--- config.mk ---
export PLATFORM = asap7
export DESIGN_NAME = led_blinker_multi_flat
export DESIGN_NICKNAME = d
export VERILOG_FILES = /design/src/rtl/led_blinker_pkg.sv /design/src/rtl/led_blinker_multi_if.sv /design/src/rtl/led_blinker_multi_tick_prescaler.sv /design/src/rtl/led_blinker_multi.sv /design/src/flat_wrapper.sv
export SDC_FILE = /design/constraint.sdc
export NUM_CORES = 1
export LEC_CHECK = 0
export ABC_CLOCK_PERIOD_IN_PS = 1530
export BUFFER_PORTS_ARGS = -buffer_cell BUFx2_ASAP7_75t_R
export CAP_MARGIN = 0
export CORE_UTILIZATION = 50
export CORNER = TC
export DETAILED_ROUTE_END_ITERATION = 16
export PLACE_DENSITY = 0.73
export SLEW_MARGIN = 5
export SYNTH_ARGS = -nofsm -noshare
export SYNTH_HDL_FRONTEND = slang
export SYNTH_SLANG_ARGS = --single-unit
--- constraint.sdc ---
# times in ps, capacitances in fF
create_clock -name i_clk -period 1530 [get_ports i_clk]
set_clock_uncertainty 5 [all_clocks]
set_input_delay 153 -clock i_clk [delete_from_list [all_inputs] [get_ports i_clk]]
set_output_delay 153 -clock i_clk [all_outputs]
set_load 0.5 [all_outputs]
--- src/rtl/led_blinker_pkg.sv ---
// ---------------------------------------------------------------------------
// led_blinker_pkg
// Shared definitions for the multi-channel LED blinker:
//   mode_e      channel operating modes (OFF, ON, BLINK, ONESHOT)
//   clog2Min1   ceiling log2 that never returns less than 1, used to size
//               channel-index buses so a single-channel build still has a
//               one-bit index
// ---------------------------------------------------------------------------
package led_blinker_pkg;

   typedef enum logic [1:0] {
      MODE_OFF     = 2'd0,
      MODE_ON      = 2'd1,
      MODE_BLINK   = 2'd2,
      MODE_ONESHOT = 2'd3
   } mode_e;

   // Ceiling log2 clamped to a minimum of 1 bit
   function automatic int clog2Min1(input int n);
      int bits;
      bits = 0;
      while ((1 << bits) < n) begin
         bits++;
      end
      return (bits < 1) ? 1 : bits;
   endfunction

endpackage

--- src/rtl/led_blinker_multi_if.sv ---
// ---------------------------------------------------------------------------
// led_blinker_multi_if
// Configuration write port of the multi-channel LED blinker.
//   wr_en      single-cycle write strobe
//   wr_ch      channel index being written
//   wr_mode    channel mode (see led_blinker_pkg::mode_e encoding)
//   wr_period  blink period in prescaler ticks
//   wr_on      on-time in prescaler ticks
// master: the control side that issues writes
// slave : the blinker that accepts them (no backpressure)
// ---------------------------------------------------------------------------
interface led_blinker_multi_if #(
   parameter int CH_W  = 2,
   parameter int CNT_W = 16
);

   logic             wr_en;
   logic [CH_W-1:0]  wr_ch;
   logic [1:0]       wr_mode;
   logic [CNT_W-1:0] wr_period;
   logic [CNT_W-1:0] wr_on;

   modport master (
      output wr_en,
      output wr_ch,
      output wr_mode,
      output wr_period,
      output wr_on
   );

   modport slave (
      input wr_en,
      input wr_ch,
      input wr_mode,
      input wr_period,
      input wr_on
   );

endinterface

--- src/rtl/led_blinker_multi_tick_prescaler.sv ---
// ---------------------------------------------------------------------------
// tick_prescaler
// Divides the system clock down to a periodic one-cycle tick pulse.
//   i_clk   system clock
//   i_rst   asynchronous, active-high reset
//   o_tick  registered pulse, high for one cycle every CLK_HZ/TICK_HZ clocks
// CLK_HZ/TICK_HZ must be an integer of at least 2.
// ---------------------------------------------------------------------------
module tick_prescaler #(
   parameter int CLK_HZ  = 50_000_000,
   parameter int TICK_HZ = 1_000
) (
   input  logic i_clk,
   input  logic i_rst,
   output logic o_tick
);

   localparam int DIV     = CLK_HZ / TICK_HZ;
   localparam int PRE_MAX = DIV - 1;
   localparam int CW      = $clog2(DIV);

   logic [CW-1:0] count_q, count_d;
   logic          tick_q,  tick_d;

   // Count 0..PRE_MAX and wrap; the tick is raised on the cycle after the
   // count sits at PRE_MAX, so the first tick after reset comes DIV clocks
   // after release.
   always_comb begin
      count_d = count_q + 1'b1;
      tick_d  = 1'b0;
      if (count_q == CW'(PRE_MAX)) begin
         count_d = '0;
         tick_d  = 1'b1;
      end
   end

   // Prescaler state register
   always_ff @(posedge i_clk or posedge i_rst) begin
      if (i_rst) begin
         count_q <= '0;
         tick_q  <= 1'b0;
      end else begin
         count_q <= count_d;
         tick_q  <= tick_d;
      end
   end

   assign o_tick = tick_q;

endmodule

--- src/rtl/led_blinker_multi.sv ---
// ---------------------------------------------------------------------------
// led_blinker_multi
// N_CH independently programmable LED channels driven from a shared tick.
//   i_clk     system clock
//   i_rst     asynchronous, active-high reset
//   i_enable  global output enable; gates o_led only, timing keeps running
//   cfg       configuration write port (slave side)
//   o_led     registered LED drive, bit k = channel k
//   o_tick    one-cycle prescaler tick pulse
// Each channel holds mode, period, on-time and a phase counter. BLINK
// cycles the phase over max(period,1) ticks and lights while phase < on.
// ONESHOT lights for exactly 'on' ticks and then drops back to OFF.
// ---------------------------------------------------------------------------
module led_blinker_multi
   import led_blinker_pkg::*;
#(
   parameter int N_CH    = 4,
   parameter int CLK_HZ  = 50_000_000,
   parameter int TICK_HZ = 1_000,
   parameter int CNT_W   = 16,
   parameter int CH_W    = clog2Min1(N_CH)
) (
   input  logic              i_clk,
   input  logic              i_rst,
   input  logic              i_enable,
   led_blinker_multi_if.slave cfg,
   output logic [N_CH-1:0]   o_led,
   output logic              o_tick
);

   logic            tick;
   logic [N_CH-1:0] chanOn;
   logic [N_CH-1:0] led_q;

   tick_prescaler #(
      .CLK_HZ  (CLK_HZ),
      .TICK_HZ (TICK_HZ)
   ) u_prescaler (
      .i_clk  (i_clk),
      .i_rst  (i_rst),
      .o_tick (tick)
   );

   for (genvar k = 0; k < N_CH; k++) begin : g_chan
      mode_e            mode_q,   mode_d;
      logic [CNT_W-1:0] period_q, period_d;
      logic [CNT_W-1:0] on_q,     on_d;
      logic [CNT_W-1:0] phase_q,  phase_d;
      logic [CNT_W-1:0] effPeriod;
      logic [CNT_W-1:0] phaseInc;
      logic             wrHit;
      logic             chanOnK;

      // Only an index that names this channel hits; indices at or above
      // N_CH match no generate instance and are silently dropped.
      assign wrHit     = cfg.wr_en && (int'(cfg.wr_ch) == k);
      assign effPeriod = (period_q == '0) ? CNT_W'(1) : period_q;
      assign phaseInc  = phase_q + 1'b1;

      // Next-state logic. A write always beats a coincident tick and
      // restarts the phase. BLINK wraps on the effective period; ONESHOT
      // ignores the period and retires itself once 'on' ticks have elapsed.
      always_comb begin
         mode_d   = mode_q;
         period_d = period_q;
         on_d     = on_q;
         phase_d  = phase_q;
         if (wrHit) begin
            mode_d   = mode_e'(cfg.wr_mode);
            period_d = cfg.wr_period;
            on_d     = cfg.wr_on;
            phase_d  = '0;
         end else begin
            unique case (mode_q)
               MODE_BLINK: begin
                  if (tick) begin
                     phase_d = (phase_q == effPeriod - 1'b1) ? '0 : phaseInc;
                  end
               end
               MODE_ONESHOT: begin
                  if (on_q == '0) begin
                     mode_d  = MODE_OFF;
                     phase_d = '0;
                  end else if (tick) begin
                     if (phaseInc == on_q) begin
                        mode_d  = MODE_OFF;
                        phase_d = '0;
                     end else begin
                        phase_d = phaseInc;
                     end
                  end
               end
               default: begin
                  phase_d = '0;
               end
            endcase
         end
      end

      // Channel output function ahead of the shared output register
      always_comb begin
         chanOnK = 1'b0;
         unique case (mode_q)
            MODE_OFF:     chanOnK = 1'b0;
            MODE_ON:      chanOnK = 1'b1;
            MODE_BLINK,
            MODE_ONESHOT: chanOnK = (phase_q < on_q);
            default:      chanOnK = 1'b0;
         endcase
      end

      assign chanOn[k] = chanOnK;

      // Per-channel configuration and phase registers
      always_ff @(posedge i_clk or posedge i_rst) begin
         if (i_rst) begin
            mode_q   <= MODE_OFF;
            period_q <= '0;
            on_q     <= '0;
            phase_q  <= '0;
         end else begin
            mode_q   <= mode_d;
            period_q <= period_d;
            on_q     <= on_d;
            phase_q  <= phase_d;
         end
      end
   end

   // Output register; the enable masks the pins without touching timing,
   // so re-enabling resumes exactly where the channels would have been.
   always_ff @(posedge i_clk or posedge i_rst) begin
      if (i_rst) begin
         led_q <= '0;
      end else begin
         led_q <= chanOn & {N_CH{i_enable}};
      end
   end

   assign o_led  = led_q;
   assign o_tick = tick;

endmodule

--- src/flat_wrapper.sv ---
// flat-port wrapper written by rule: the top's interface ports become plain ports
module led_blinker_multi_flat import led_blinker_pkg::*;
#(
   parameter int N_CH    = 4,
   parameter int CLK_HZ  = 50_000_000,
   parameter int TICK_HZ = 1_000,
   parameter int CNT_W   = 16,
   parameter int CH_W    = clog2Min1(N_CH)
)
  (i_clk, i_rst, i_enable, o_led, o_tick, cfg_wr_en, cfg_wr_ch, cfg_wr_mode, cfg_wr_period, cfg_wr_on);
  led_blinker_multi_if #(.CH_W(CH_W), .CNT_W(CNT_W)) cfg_i ();
  input  logic i_clk;
  input  logic i_rst;
  input  logic i_enable;
  output logic [N_CH-1:0] o_led;
  output logic o_tick;
  input wire logic [$bits(cfg_i.wr_en)-1:0] cfg_wr_en;
  input wire logic [$bits(cfg_i.wr_ch)-1:0] cfg_wr_ch;
  input wire logic [$bits(cfg_i.wr_mode)-1:0] cfg_wr_mode;
  input wire logic [$bits(cfg_i.wr_period)-1:0] cfg_wr_period;
  input wire logic [$bits(cfg_i.wr_on)-1:0] cfg_wr_on;
  assign cfg_i.wr_en = cfg_wr_en;
  assign cfg_i.wr_ch = cfg_wr_ch;
  assign cfg_i.wr_mode = cfg_wr_mode;
  assign cfg_i.wr_period = cfg_wr_period;
  assign cfg_i.wr_on = cfg_wr_on;
  led_blinker_multi #(.N_CH(N_CH), .CLK_HZ(CLK_HZ), .TICK_HZ(TICK_HZ), .CNT_W(CNT_W), .CH_W(CH_W)) u_core (.i_clk(i_clk), .i_rst(i_rst), .i_enable(i_enable), .cfg(cfg_i), .o_led(o_led), .o_tick(o_tick));
endmodule
**Word level (Yosys, flattened, before mapping)**

Index checks and enable logic that the tools add are counted.

- Bits in registers: 221
- Input port bits: 40
- Logic and storage cells: 164

- Multiplexer cells: 58
- Reductions and logical operators: 41
- Magnitude comparators: 4
- $add $sub $neg: 9
- Bitwise gates (word level): 1
- Equal/unequal tests: 32

Operators by type and width:

| operator | number |
|---|---|
| two-way mux 16 bit | 29 |
| equality test 16 bit | 8 |
| zero test 16 bit | 8 |
| one-hot mux 16 bit (2 select lines) | 4 |
| adder 16 x 1 -> 16 bit, second input constant | 5 |
| less-than comparator 16 bit | 4 |
| subtractor 16 x 1 -> 16 bit, second input constant | 4 |
| two-way mux 2 bit | 20 |
| nonzero test 3 bit | 8 |
| equality test 2 bit, second input constant | 10 |
| equality test 16 bit, second input constant | 1 |
| != test 4 x 2 -> 1 bit, second input constant | 4 |
| != test 3 x 2 -> 1 bit, second input constant | 4 |
| one-hot mux 1 bit (3 select lines) | 4 |
| AND reduction 3 bit | 4 |
| equality test 2 x 1 -> 1 bit, second input constant | 5 |
| zero test 2 bit | 5 |
| AND reduction 2 bit | 4 |
| nonzero test 2 bit | 4 |
| OR reduction 2 bit | 4 |
| AND 4 bit | 1 |
| logical AND 1 bit | 4 |
| two-way mux 1 bit | 1 |

**Longest topological paths before layout**

Gate-level depths: netlist of run 1.

- Depth after elaboration: 8
- Mapped depth: 13

**By module**

From an unflattened synthesis of run 1, not the netlist that was laid out.

- Cells, all modules: 1745
- Area, all modules: 237.071 sq um

By module, submodules not included:

| module | area each (sq um) | cells each | instances |
|---|---|---|---|
| led_blinker_multi | 225.334 | 1674 | 1 |
| tick_prescaler | 11.737 | 71 | 1 |

**Worst setup path before layout of run 1**

Ideal clock, no wire load.

- Path type: reg-to-reg
- Start: register u_core.g_chan[2].phase_q[2]
- End: register u_core.g_chan[2].phase_q[11]
- Buffers on the path: 2
- Library setup time: 8.5 ps
- Stages on the path, launching flop included: 12
- Slack: 1062.4 ps
- Required time: 1516.5 ps
- Arrival time: 454.1 ps
- Clock period less this slack: 467.6 ps
- Cells stage by stage: DFFASRHQNx1 OR5x1 BUFx6f OR5x1 OR3x1 XOR2x2 OR5x1 OA31x2 AND4x2 BUFx6f AO32x1 AO21x2

- Longest elaborated chain between the ends: 7

Ends and longest elaborated chain:

| item | RTL line | text |
|---|---|---|
| start, declared | led_blinker_multi.sv:48 | `logic [CNT_W-1:0] phase_q, phase_d;` |
| start signal, assigned | led_blinker_multi.sv:125 | `phase_q <= phase_d;` |
| adder 16 x 1 -> 16 bit | led_blinker_multi.sv:58 | `assign phaseInc = phase_q + 1'b1;` |
| equality test 16 bit | led_blinker_multi.sv:85 | `if (phaseInc == on_q) begin` |
| two-way mux 16 bit | led_blinker_multi.sv:85 |  |
| two-way mux 16 bit | led_blinker_multi.sv:84 | `end else if (tick) begin` |
| two-way mux 16 bit | led_blinker_multi.sv:81 | `if (on_q == '0) begin` |
| one-hot mux 16 bit (2 select lines) (*) | led_blinker_multi.sv:74 | `unique case (mode_q)` |
| two-way mux 16 bit (*) | led_blinker_multi.sv:68 | `if (wrHit) begin` |

Every way passes the cells marked *; elsewhere a longest branch is shown, timed or not. The select of a mux whose other input is x is not followed.
A chain may end at the register's enable or synchronous reset.

**Worst setup path after layout of run 1**

- Start: register u_core.g_chan[3].phase_q[0]
- End: register u_core.g_chan[3].phase_q[6]

- Longest elaborated chain between the ends: 7

Ends and longest elaborated chain:

| item | RTL line |
|---|---|
| start, declared | led_blinker_multi.sv:48 |
| start signal, assigned | led_blinker_multi.sv:125 |
| adder 16 x 1 -> 16 bit | led_blinker_multi.sv:58 |
| equality test 16 bit | led_blinker_multi.sv:85 |
| two-way mux 16 bit | led_blinker_multi.sv:85 |
| two-way mux 16 bit | led_blinker_multi.sv:84 |
| two-way mux 16 bit | led_blinker_multi.sv:81 |
| one-hot mux 16 bit (2 select lines) (*) | led_blinker_multi.sv:74 |
| two-way mux 16 bit (*) | led_blinker_multi.sv:68 |

Marks and branches as above.

==> results of run 1 <==
-- cells by family after synthesis --
logic type,count (synthesis)
buffers and inverters,258
other,1
adders and majority gates,23
AOI/OAI and AO/OA,434
DFF,221
and+or+nand+nor,609
xor gates and xnor gates,166
-- Yosys cell counts, types with 8 or more instances --
| library cell | n | share of area (%) |
|---|---|---|
| DFFASRHQNx1 | 221 | 36 |
| OA21x2 | 160 | 6.9 |
| INVx1 | 157 | 2.9 |
| NAND2x1 | 148 | 5.5 |
| XNOR2x2 | 110 | 7.5 |
| BUFx2 | 84 | 2.6 |
| AO21x1 | 78 | 2.9 |
| OR2x2 | 72 | 2.7 |
| AND3x1 | 70 | 2.6 |
| AND4x1 | 64 | 2.8 |
| OR3x1 | 62 | 2.3 |
| XOR2x2 | 55 | 3.7 |
| AND2x2 | 41 | 1.5 |
| OA211x2 | 41 | 2.0 |
| AND5x1 | 38 | 1.9 |
| NOR2x1 | 35 | 1.3 |
| OAI21x1 | 34 | 1.7 |
| OR4x1 | 30 | 1.3 |
| AO32x1 | 29 | 1.4 |
| AOI21x1 | 23 | 1.1 |
| MAJx2 | 23 | 1.3 |
| OR5x1 | 19 | 0.94 |
| NAND3x1 | 17 | 1.2 |
| AO22x1 | 15 | 0.84 |
| BUFx3 | 14 | 0.52 |
| NOR3x1 | 12 | 0.82 |
| AO221x1 | 10 | 0.62 |
| AO31x2 | 8 | 0.79 |
-- state kept, by name, indices dropped and copies added, names as in the netlist --
| signal | cells |
|---|---|
| u_core.u_prescaler.o_tick | 1 |
| u_core.g_chan.on_q | 64 |
| u_core.o_led | 4 |
| u_core.u_prescaler.count_q | 16 |
| u_core.g_chan.period_q | 64 |
| u_core.g_chan.mode_q | 8 |
| u_core.g_chan.phase_q | 64 |
-- layer usage --
metal / global-route usage, % / share of wire (%) / vias to the layer above
M2: 26.7 / 36 / 9674
M1: - / - / 6187
M5: 1.02 / 1.1 / 2
M7: 0 / 0 / -
M6: 0 / 0.038 / 0
M4: 2.21 / 12 / 58
M3: 23.3 / 51 / 1069
-- report_power, final --
group          internal, W  leakage, nW  switching, W
registers         0.000159         38.0     0.0000354
clock network    0.0000658         7.77     0.0000620
logic            0.0000781          135     0.0000653
total             0.000303          180      0.000163
-- how the worst min path moves through the flow --
stage / startpoint / end / cells after the start
after floorplan: u_core.u_prescaler.count_q[0] / u_core.u_prescaler.count_q[0] / 0
after global placement: u_core.u_prescaler.count_q[0] / u_core.u_prescaler.count_q[0] / 0
after detailed placement: u_core.u_prescaler.count_q[0] / u_core.u_prescaler.count_q[0] / 0
after CTS: u_core.u_prescaler.count_q[0] / u_core.u_prescaler.count_q[0] / 0
after global routing: u_core.u_prescaler.count_q[0] / u_core.u_prescaler.count_q[0] / 0
final: u_core.u_prescaler.count_q[0] / u_core.u_prescaler.count_q[0] / 0
-- stage by stage --
stage	utilization (%)	cell area (µm²)
6_report	53.8	252
5_1_grt	53.8	252
4_1_cts	53.7	251
3_5_place_dp	52.6	246
3_3_place_gp	52.6	246
2_1_floorplan	-	245
-- critical path, cell delays in order (launching register included) --
cell         delay (ps)
DFFASRHQNx1          89
OR4x1                97
OR3x1                63
OR4x1                53
XNOR2x1              16
AND5x1               46
OR3x1                24
AOI211x1            106
AND5x1               71
AO21x1               22
-- layout make-up --
cell class / instances / area, µm²
multi-input cells: 1232 / 137
repair buffers: 50 / 4.20
clock buffers: 18 / 4.69
fillers: 2439 / 216
flip-flops and latches: 221 / 83.8
inverters: 157 / 6.91
tie cells: 221 / 9.67
clock inverters: 3 / 0.787
well taps: 160 / 4.67
==> impl_metrics.toml, run 1 <==
[worst_setup_path]
critPathCaptureType = "flip-flop"
endpoint = "u_core.g_chan[3].phase_q[6]"
crit_required_ps = 1602
critPathLaunchType = "flip-flop"
reg2regPathDepth = 9
r2r_slack_ps = 921
path_class = "reg -> reg"
worstPathMaxFanout = 25
r2r_start = "u_core.g_chan[3].phase_q[0]"
timing.critical_path.from = "u_core.g_chan[3].phase_q[0]"
crit_arrival_ps = 681
rr_endpoint = "u_core.g_chan[3].phase_q[6]"

[timing]
min_period_ps = 609
period_share_pct = 39.8
rsz0062_at_grt = "false"
timing.fmax_mhz = 1640
report.final.slew_viol_count = 0
worst_pin_slew_ps = 250
relSlewSlack_pct = 21.8
setup_viol = 0
finalHoldViolCount = 0
layout_setup_ws_ps = 921
timing.hold.ws_ps = 56.9
setup_tns_ps = 0

[logic_synthesis]
synthCells = 1712
synth_comb_area_leader = "simple AND/OR/NAND/NOR gates"
synth_xor_area_share_pct = 11.3
ys_warn_count = 1
ys.flop_type = "DFFASRHQNx1"
synth_async_sr_flop_share_pct = 100
syn_avg_cell_area_um2 = 0.138
yosys.area_share.simple_pct = 24.8
synth.distinct_cells = 41
synth-seq-cells = 221
ys_seq_area_share_pct = 35.6
synthAdderAreaFrac_pct = 1.28
synth-compound-area-share_pct = 20.8
syn-cell-area_um2 = 236

[detailed_routing]
vias_per_cell = 8.24
drc = 0
firstDrtPassIters = 4
m3_length_um = 2660
wl_m4_um = 602
wire_per_inst_um = 2.53
vias = 17000
wl_um = 5210
antenna_left = 0
drt-initial-drc-count = 569
m2_length_um = 1890

[cts]
cts_hold_buf = 0
numCtsBuffers = 15
clkSlewWorstSetupHoldPaths_ps = 15
clk_latency_ps = 83
cts_tree = "built"
cts-root-buf = "BUFx8"
cts_setup_buffers = 0
h-tree-depth = 1
cts-resized-gates = 0
cts.sinks = 221
cts_buffer_depth = 3

[place]
pre_cts_ws_ps = 933
numPlacedInstances = 2040
port_buffers = 44
post-dp-hpwl_um = 3850
routabilityCongestion = 0.594

[min_path]
hold_class = "reg -> reg"

[global_routing]
grt_pass1_wl_um = 7960
grtUsageTotal_pct = 10.9
grt_pass1_vias = 14800
grt_max_degree = 167
gr-total-overflow = 0

[floorplanning]
die_w_um = 23.7
die-area_um2 = 562
start_util_pct = 50.4
die_h_um = 23.7
coreArea_um2 = 468
num_rows = 80
ios = 45

[cells_and_area]
num_antenna_cells = 0
fin_nets = 1938
layout_common_cells = "221 x DFFASRHQNx1, 221 x TIEHIx1, 160 x OA21x2"
final_cells = 2062
layout-drive-gt1-share_pct = 31.6
area_growth_pct = 6.89

[power]
power_w = 0.000466
leakage_nw = 180
peakVddDrop_v = 0.00182
power_density_nw_per_um2 = 1850

[job]
drv_cap = 0

[outcome]
outcome = "finished, final reports clean"
Note: power is estimated with default switching activity, not from simulation.
==> inputs of run 2 (changes only) <==
--- a/config.mk
+++ b/config.mk
@@ -5,7 +5,7 @@
 export SDC_FILE = /design/constraint.sdc
 export NUM_CORES = 1
 export LEC_CHECK = 0
-export ABC_CLOCK_PERIOD_IN_PS = 1530
+export ABC_CLOCK_PERIOD_IN_PS = 620
 export BUFFER_PORTS_ARGS = -buffer_cell BUFx2_ASAP7_75t_R
 export CAP_MARGIN = 0
 export CORE_UTILIZATION = 50
==> constraint.sdc (replaced) <==
# times in ps, capacitances in fF
create_clock -name i_clk -period 620 [get_ports i_clk]
set_clock_uncertainty 5 [all_clocks]
set_input_delay 62 -clock i_clk [delete_from_list [all_inputs] [get_ports i_clk]]
set_output_delay 62 -clock i_clk [all_outputs]
set_load 0.5 [all_outputs]
==> run 2 against run 1 <==
Effect of this change:
- utilization grew 0.22 points
- critical endpoint unchanged
- via count is 0.64% higher
- power grew to 2.5 times the previous value
- cell count up 0.63%
- clock power grew to 2.6 times the previous value
- final area rose by 0.41%
- wire length increased by 1.6%
- sequential share of layout area decreased by 0.14 points
- maximum frequency rose by 11%
- non-clock buffer count up 10
- clock-buffer cell count is 2 higher
- first-iteration DRC count rose by 11%
==> impl_metrics.toml, run 2 (same netlist as run 1, synthesis figures left out) <==
[cells_and_area]
area_growth_pct = 7.33
fin_nets = 1948
nFillCells = 2362
multi_input_area_um2 = 137
num_antenna_cells = 0
layout-drive-gt1-share_pct = 32.1
layout_common_cells = "221 x DFFASRHQNx1, 221 x TIEHIx1, 160 x OA21x2"
ff_latch_area_um2 = 83.8
largestRegisters = "u_core.g_chan.on_q (64), u_core.g_chan.period_q (64), u_core.g_chan.phase_q (64)"

[global_routing]
m4_usage_pct = 1.79
gr-total-overflow = 0
grt_pass1_wl_um = 8080
use_m3_pct = 22.8
m2_usage_pct = 28.3
busiest_layer = "M2"
grtUsageTotal_pct = 11.1
grt_max_degree = 134
grt_pass1_vias = 14900

[power]
power_density_nw_per_um2 = 4640
power_w = 0.00117
peakVddDrop_v = 0.00289
leakage_nw = 183

[detailed_routing]
antenna_left = 0
wire_per_inst_um = 2.55
drt-initial-drc-count = 632
vias = 17100
vias_per_cell = 8.24
firstDrtPassIters = 4
wl_um = 5300
drc = 0

[min_path]
min_path_cells = 2
hp-start = "cfg_wr_mode[0]"
hold_end = "u_core.g_chan[1].mode_q[0]"
hold_class = "in -> reg"

[timing]
timing.fmax_mhz = 1820
setup_viol = 0
period_share_pct = 88.4
rsz0062_at_grt = "false"
setup_tns_ps = 0
report.final.slew_viol_count = 0
relSlewSlack_pct = 28.9
worst_pin_slew_ps = 228
finalHoldViolCount = 0
min_period_ps = 548

[job]
drv_cap = 0

[worst_setup_path]
path_class = "reg -> reg"
critPathCaptureType = "flip-flop"
timing.critical_path.from = "u_core.g_chan[3].phase_q[1]"
crit_required_ps = 680
r2r_slack_ps = 72
rr_endpoint = "u_core.g_chan[3].phase_q[6]"
slowest_stage = "OR4x1"
critPathBufInv = 1
path_delay_family = "simple AND/OR/NAND/NOR gates"
reg2regPathDepth = 10
cpPeakStageDelay_ps = 96
worstPathMaxFanout = 25
path_cells = "OR4x1 > OR3x1 > OR4x1 > XNOR2x1 > AND5x1 > OR3x1 > AOI211x1 > BUFx3 > AND5x1 > AO21x1"
r2r_start = "u_core.g_chan[3].phase_q[1]"
crit_arrival_ps = 608
critPathLaunchType = "flip-flop"

[cts]
numCtsBuffers = 15
h-tree-depth = 1
cts_buffer_depth = 3
cts-root-buf = "BUFx8"
cts_tree = "built"
clk_latency_ps = 87
cts.sinks = 221
clkSlewWorstSetupHoldPaths_ps = 17

[place]
port_buffers = 44
routabilityCongestion = 0.564
post-dp-hpwl_um = 3820

[floorplanning]
coreArea_um2 = 468
num_rows = 80
die-area_um2 = 562
start_util_pct = 50.4
ios = 45
die_w_um = 23.7
die_h_um = 23.7

[outcome]
outcome = "finished, final reports clean"
==> run 2: final cells by class <==
type	count	share of cell area [%]
clock inverter	4	0.156
timing repair buffer	60	2.00
sequential	221	33.1
tie	221	3.82
tap	160	1.85
clock buffer	20	2.07
multi-input combinational	1232	54.2
inverter	157	2.75
==> run 2: layer usage <==
metal	part of all wire [%]	routed length [µm]	up-vias
M1	-	-	6210
M2	37	1970	9781
M3	50	2660	1058
M4	12	612	50
M5	1.0	54	0
M6	0	0	0
M7	0	0	-
==> run 2: worst max path at each step <==
stage,end,slack [ps],cells after the start
6_report,u_core.g_chan[3].phase_q[6],72,10
5_1_grt,u_core.g_chan[3].phase_q[15],62,10
4_1_cts,u_core.g_chan[3].phase_q[6],81,10
3_5_place_dp,u_core.g_chan[3].phase_q[6],88,10
3_3_place_gp,u_core.g_chan[3].phase_q[6],93,10
2_1_floorplan,u_core.g_chan[2].phase_q[11],152,11
==> run 2: where the power goes <==
part	switching (W)	leakage, nW	total, W	internal, W
Sequential	0.0000836	38.0	0.000475	0.000392
Combinational	0.000165	136	0.000359	0.000194
Clock	0.000158	8.57	0.000339	0.000180
Total	0.000407	183	0.00117	0.000766
==> run 2: metrics by stage <==
step	utilization (%)	area, µm²	hold WS [ps]	setup WS (ps)	cells
finish	54.0	253	2.54	71.7	2075
global route	54.0	253	0.487	62.2	2075
CTS	53.9	252	1.79	80.9	2074
detailed placement	52.7	247	54.7	88.3	2049
global placement	52.7	247	52.4	93.1	2049
floorplan	-	245	50.5	152	1932
==> run 2: what timing repair did <==
item,4_1_cts,5_1_grt
endpoints found under the hold margin,2,0
setup buffers,0,0
resized for setup,0,0
hold buffers,1,0
==> inputs of run 3 (changes only) <==
--- a/config.mk
+++ b/config.mk
@@ -5,7 +5,7 @@
 export SDC_FILE = /design/constraint.sdc
 export NUM_CORES = 1
 export LEC_CHECK = 0
-export ABC_CLOCK_PERIOD_IN_PS = 620
+export ABC_CLOCK_PERIOD_IN_PS = 610
 export BUFFER_PORTS_ARGS = -buffer_cell BUFx2_ASAP7_75t_R
 export CAP_MARGIN = 0
 export CORE_UTILIZATION = 50
==> constraint.sdc (replaced) <==
# times in ps, capacitances in fF
create_clock -name i_clk -period 610 [get_ports i_clk]
set_clock_uncertainty 5 [all_clocks]
set_input_delay 61 -clock i_clk [delete_from_list [all_inputs] [get_ports i_clk]]
set_output_delay 61 -clock i_clk [all_outputs]
set_load 0.5 [all_outputs]
==> run 3 against run 2 <==
Effect of this change:
- the flow now finishes with violations (hold timing)
- critical path depth up 1
- worst hold slack worse by 7.1 ps
- maximum frequency up 2.2%
- power up 2.3%
- non-clock buffer count up 4
- utilization up 0.13 points
- clock power up 4%
- sequential share of layout area down 0.082 points
- cell count up 0.29%
- via count up 0.53%
- register-to-register slack better by 2 ps
- combinational power up 3%
==> impl_metrics.toml, run 3 (same netlist as run 1, synthesis figures left out) <==
[cells_and_area]
num_antenna_cells = 0
area_growth_pct = 7.60
largestRegisters = "u_core.g_chan.on_q (64), u_core.g_chan.period_q (64), u_core.g_chan.phase_q (64)"
fin_nets = 1952
layout_common_cells = "221 x DFFASRHQNx1, 221 x TIEHIx1, 160 x OA21x2"
layout-drive-gt1-share_pct = 32.3
utilization_pct = 54.2

[worst_setup_path]
reg2regPathDepth = 11
worstPathMaxFanout = 21
rr_endpoint = "u_core.g_chan[3].phase_q[6]"
cpMostUsedCell = "AND5x1"
path_cells = "OR4x1 > BUFx3 > XNOR2x2 > AND4x1 > AND5x1 > AND5x1 > OR3x1 > AOI211x1 > BUFx3 > AND5x1 > AO21x1"
endpoint = "u_core.g_chan[3].phase_q[6]"
slowest_stage = "DFFASRHQNx1"
critPathLaunchType = "flip-flop"
r2r_start = "u_core.g_chan[3].phase_q[1]"
r2r_slack_ps = 73
critPathCaptureType = "flip-flop"
cpPeakStageDelay_ps = 88
timing.critical_path.from = "u_core.g_chan[3].phase_q[1]"
path_class = "reg -> reg"
crit_arrival_ps = 610
crit_required_ps = 683

[outcome]
violations = "hold timing"
outcome = "finished, violations left"

[global_routing]
grt_pass1_wl_um = 8060
gr-total-overflow = 0
grtUsageTotal_pct = 11.1
grt_max_degree = 113
grt_pass1_vias = 14900

[place]
port_buffers = 44
routabilityCongestion = 0.601
post-dp-hpwl_um = 3860

[cts]
h-tree-depth = 1
numCtsBuffers = 15
cts-root-buf = "BUFx8"
clkSlewWorstSetupHoldPaths_ps = 19
cts-resized-gates = 0
cts.sinks = 221
cts_hold_buf = 0
clk_latency_ps = 87
cts_tree = "built"
cts_buffer_depth = 3
cts_setup_buffers = 0

[detailed_routing]
firstDrtPassIters = 4
antenna_left = 0
wire_per_inst_um = 2.54
drt-initial-drc-count = 515
vias_per_cell = 8.26
drc = 0
wl_um = 5300
vias = 17200

[timing]
report.final.slew_viol_count = 0
setup_tns_ps = 0
timing.hold.ws_ps = -4.58
finalHoldViolCount = 11
setup_viol = 0
relSlewSlack_pct = 21.1
rsz0062_at_grt = "false"
timing.fmax_mhz = 1860
worst_pin_slew_ps = 252
min_period_ps = 537
period_share_pct = 88.0

[power]
p_sw_share_pct = 35.1
peakVddDrop_v = 0.00335
leakage_nw = 183
power.internal_w = 0.000779
power_frac_seq_pct = 39.9
power_density_nw_per_um2 = 4740
p_switching_w = 0.000421
comb_power_share_pct = 30.7
power_frac_clock_pct = 29.3

[floorplanning]
num_rows = 80
coreArea_um2 = 468
die_w_um = 23.7
start_util_pct = 50.4
die_h_um = 23.7
ios = 45
die-area_um2 = 562

[min_path]
hold_class = "in -> async"

[job]
drv_cap = 0
## run 3: changes by cell type in the layout (fill, tap and decap cells not counted), sizes merged
cell / before / now
CKINVDC: 0 / 2
INV: 161 / 162
BUF: 80 / 83
## run 3: final cells by class
class | count | area [µm²]
Tap cell | 160 | 4.67
Inverter | 157 | 6.94
Tie cell | 221 | 9.67
Timing Repair Buffer | 64 | 5.06
Clock buffer | 19 | 5.13
Sequential cell | 221 | 83.8
Clock inverter | 7 | 1.12
Fill cell | 2400 | 214
Multi-Input combinational cell | 1232 | 137
## run 3: power by group through the flow
stage               Clock, W  Sequential, W  Combinational (W)
finish              0.000352       0.000479           0.000369
global route        0.000366       0.000484           0.000385
global placement           0       0.000485           0.000363
CTS                 0.000354       0.000479           0.000367
floorplan                  0       0.000462           0.000345
detailed placement         0       0.000486           0.000366
## run 3: routing by layer
layer | GRT usage, % | routed length (µm)
M7 | 0 | 0
M4 | 2.12 | 643
M6 | 0 | 2
M5 | 1.52 | 78
M3 | 22.8 | 2640
M2 | 27.6 | 1930
## run 3: worst max-delay path, delay by kind of cell, from the launching register on
family                    cells  cell delay (ps)
buffers and inverters         2               87
AOI/OAI and AO/OA             2               55
DFF                           1               88
and+or+nand+nor               6              254
xor gates and xnor gates      1               31
## run 3: worst min-delay path by stage
stage / cells past startpoint / to / from
3_5_place_dp: 0 / u_core.u_prescaler.count_q[0] / u_core.u_prescaler.count_q[0]
3_3_place_gp: 0 / u_core.u_prescaler.count_q[0] / u_core.u_prescaler.count_q[0]
4_1_cts: 2 / u_core.g_chan[2].period_q[9] / cfg_wr_period[9]
5_1_grt: 2 / u_core.g_chan[1].mode_q[0] / cfg_wr_mode[0]
2_1_floorplan: 0 / u_core.u_prescaler.count_q[0] / u_core.u_prescaler.count_q[0]
6_report: 2 / u_core.g_chan[0].on_q[1] / i_rst
## run 3: per-stage QoR
stage	hold WS (ps)	instances	cell area, µm²	worst slack (ps)	power [W]
4_1_cts	0.183	2080	253	85.8	0.00120
5_1_grt	0.0673	2081	253	64.7	0.00123
2_1_floorplan	50.5	1932	245	142	0.000808
6_report	-4.58	2081	253	73.5	0.00120
3_3_place_gp	52.3	2054	247	96.8	0.000848
3_5_place_dp	54.7	2054	247	91.2	0.000851
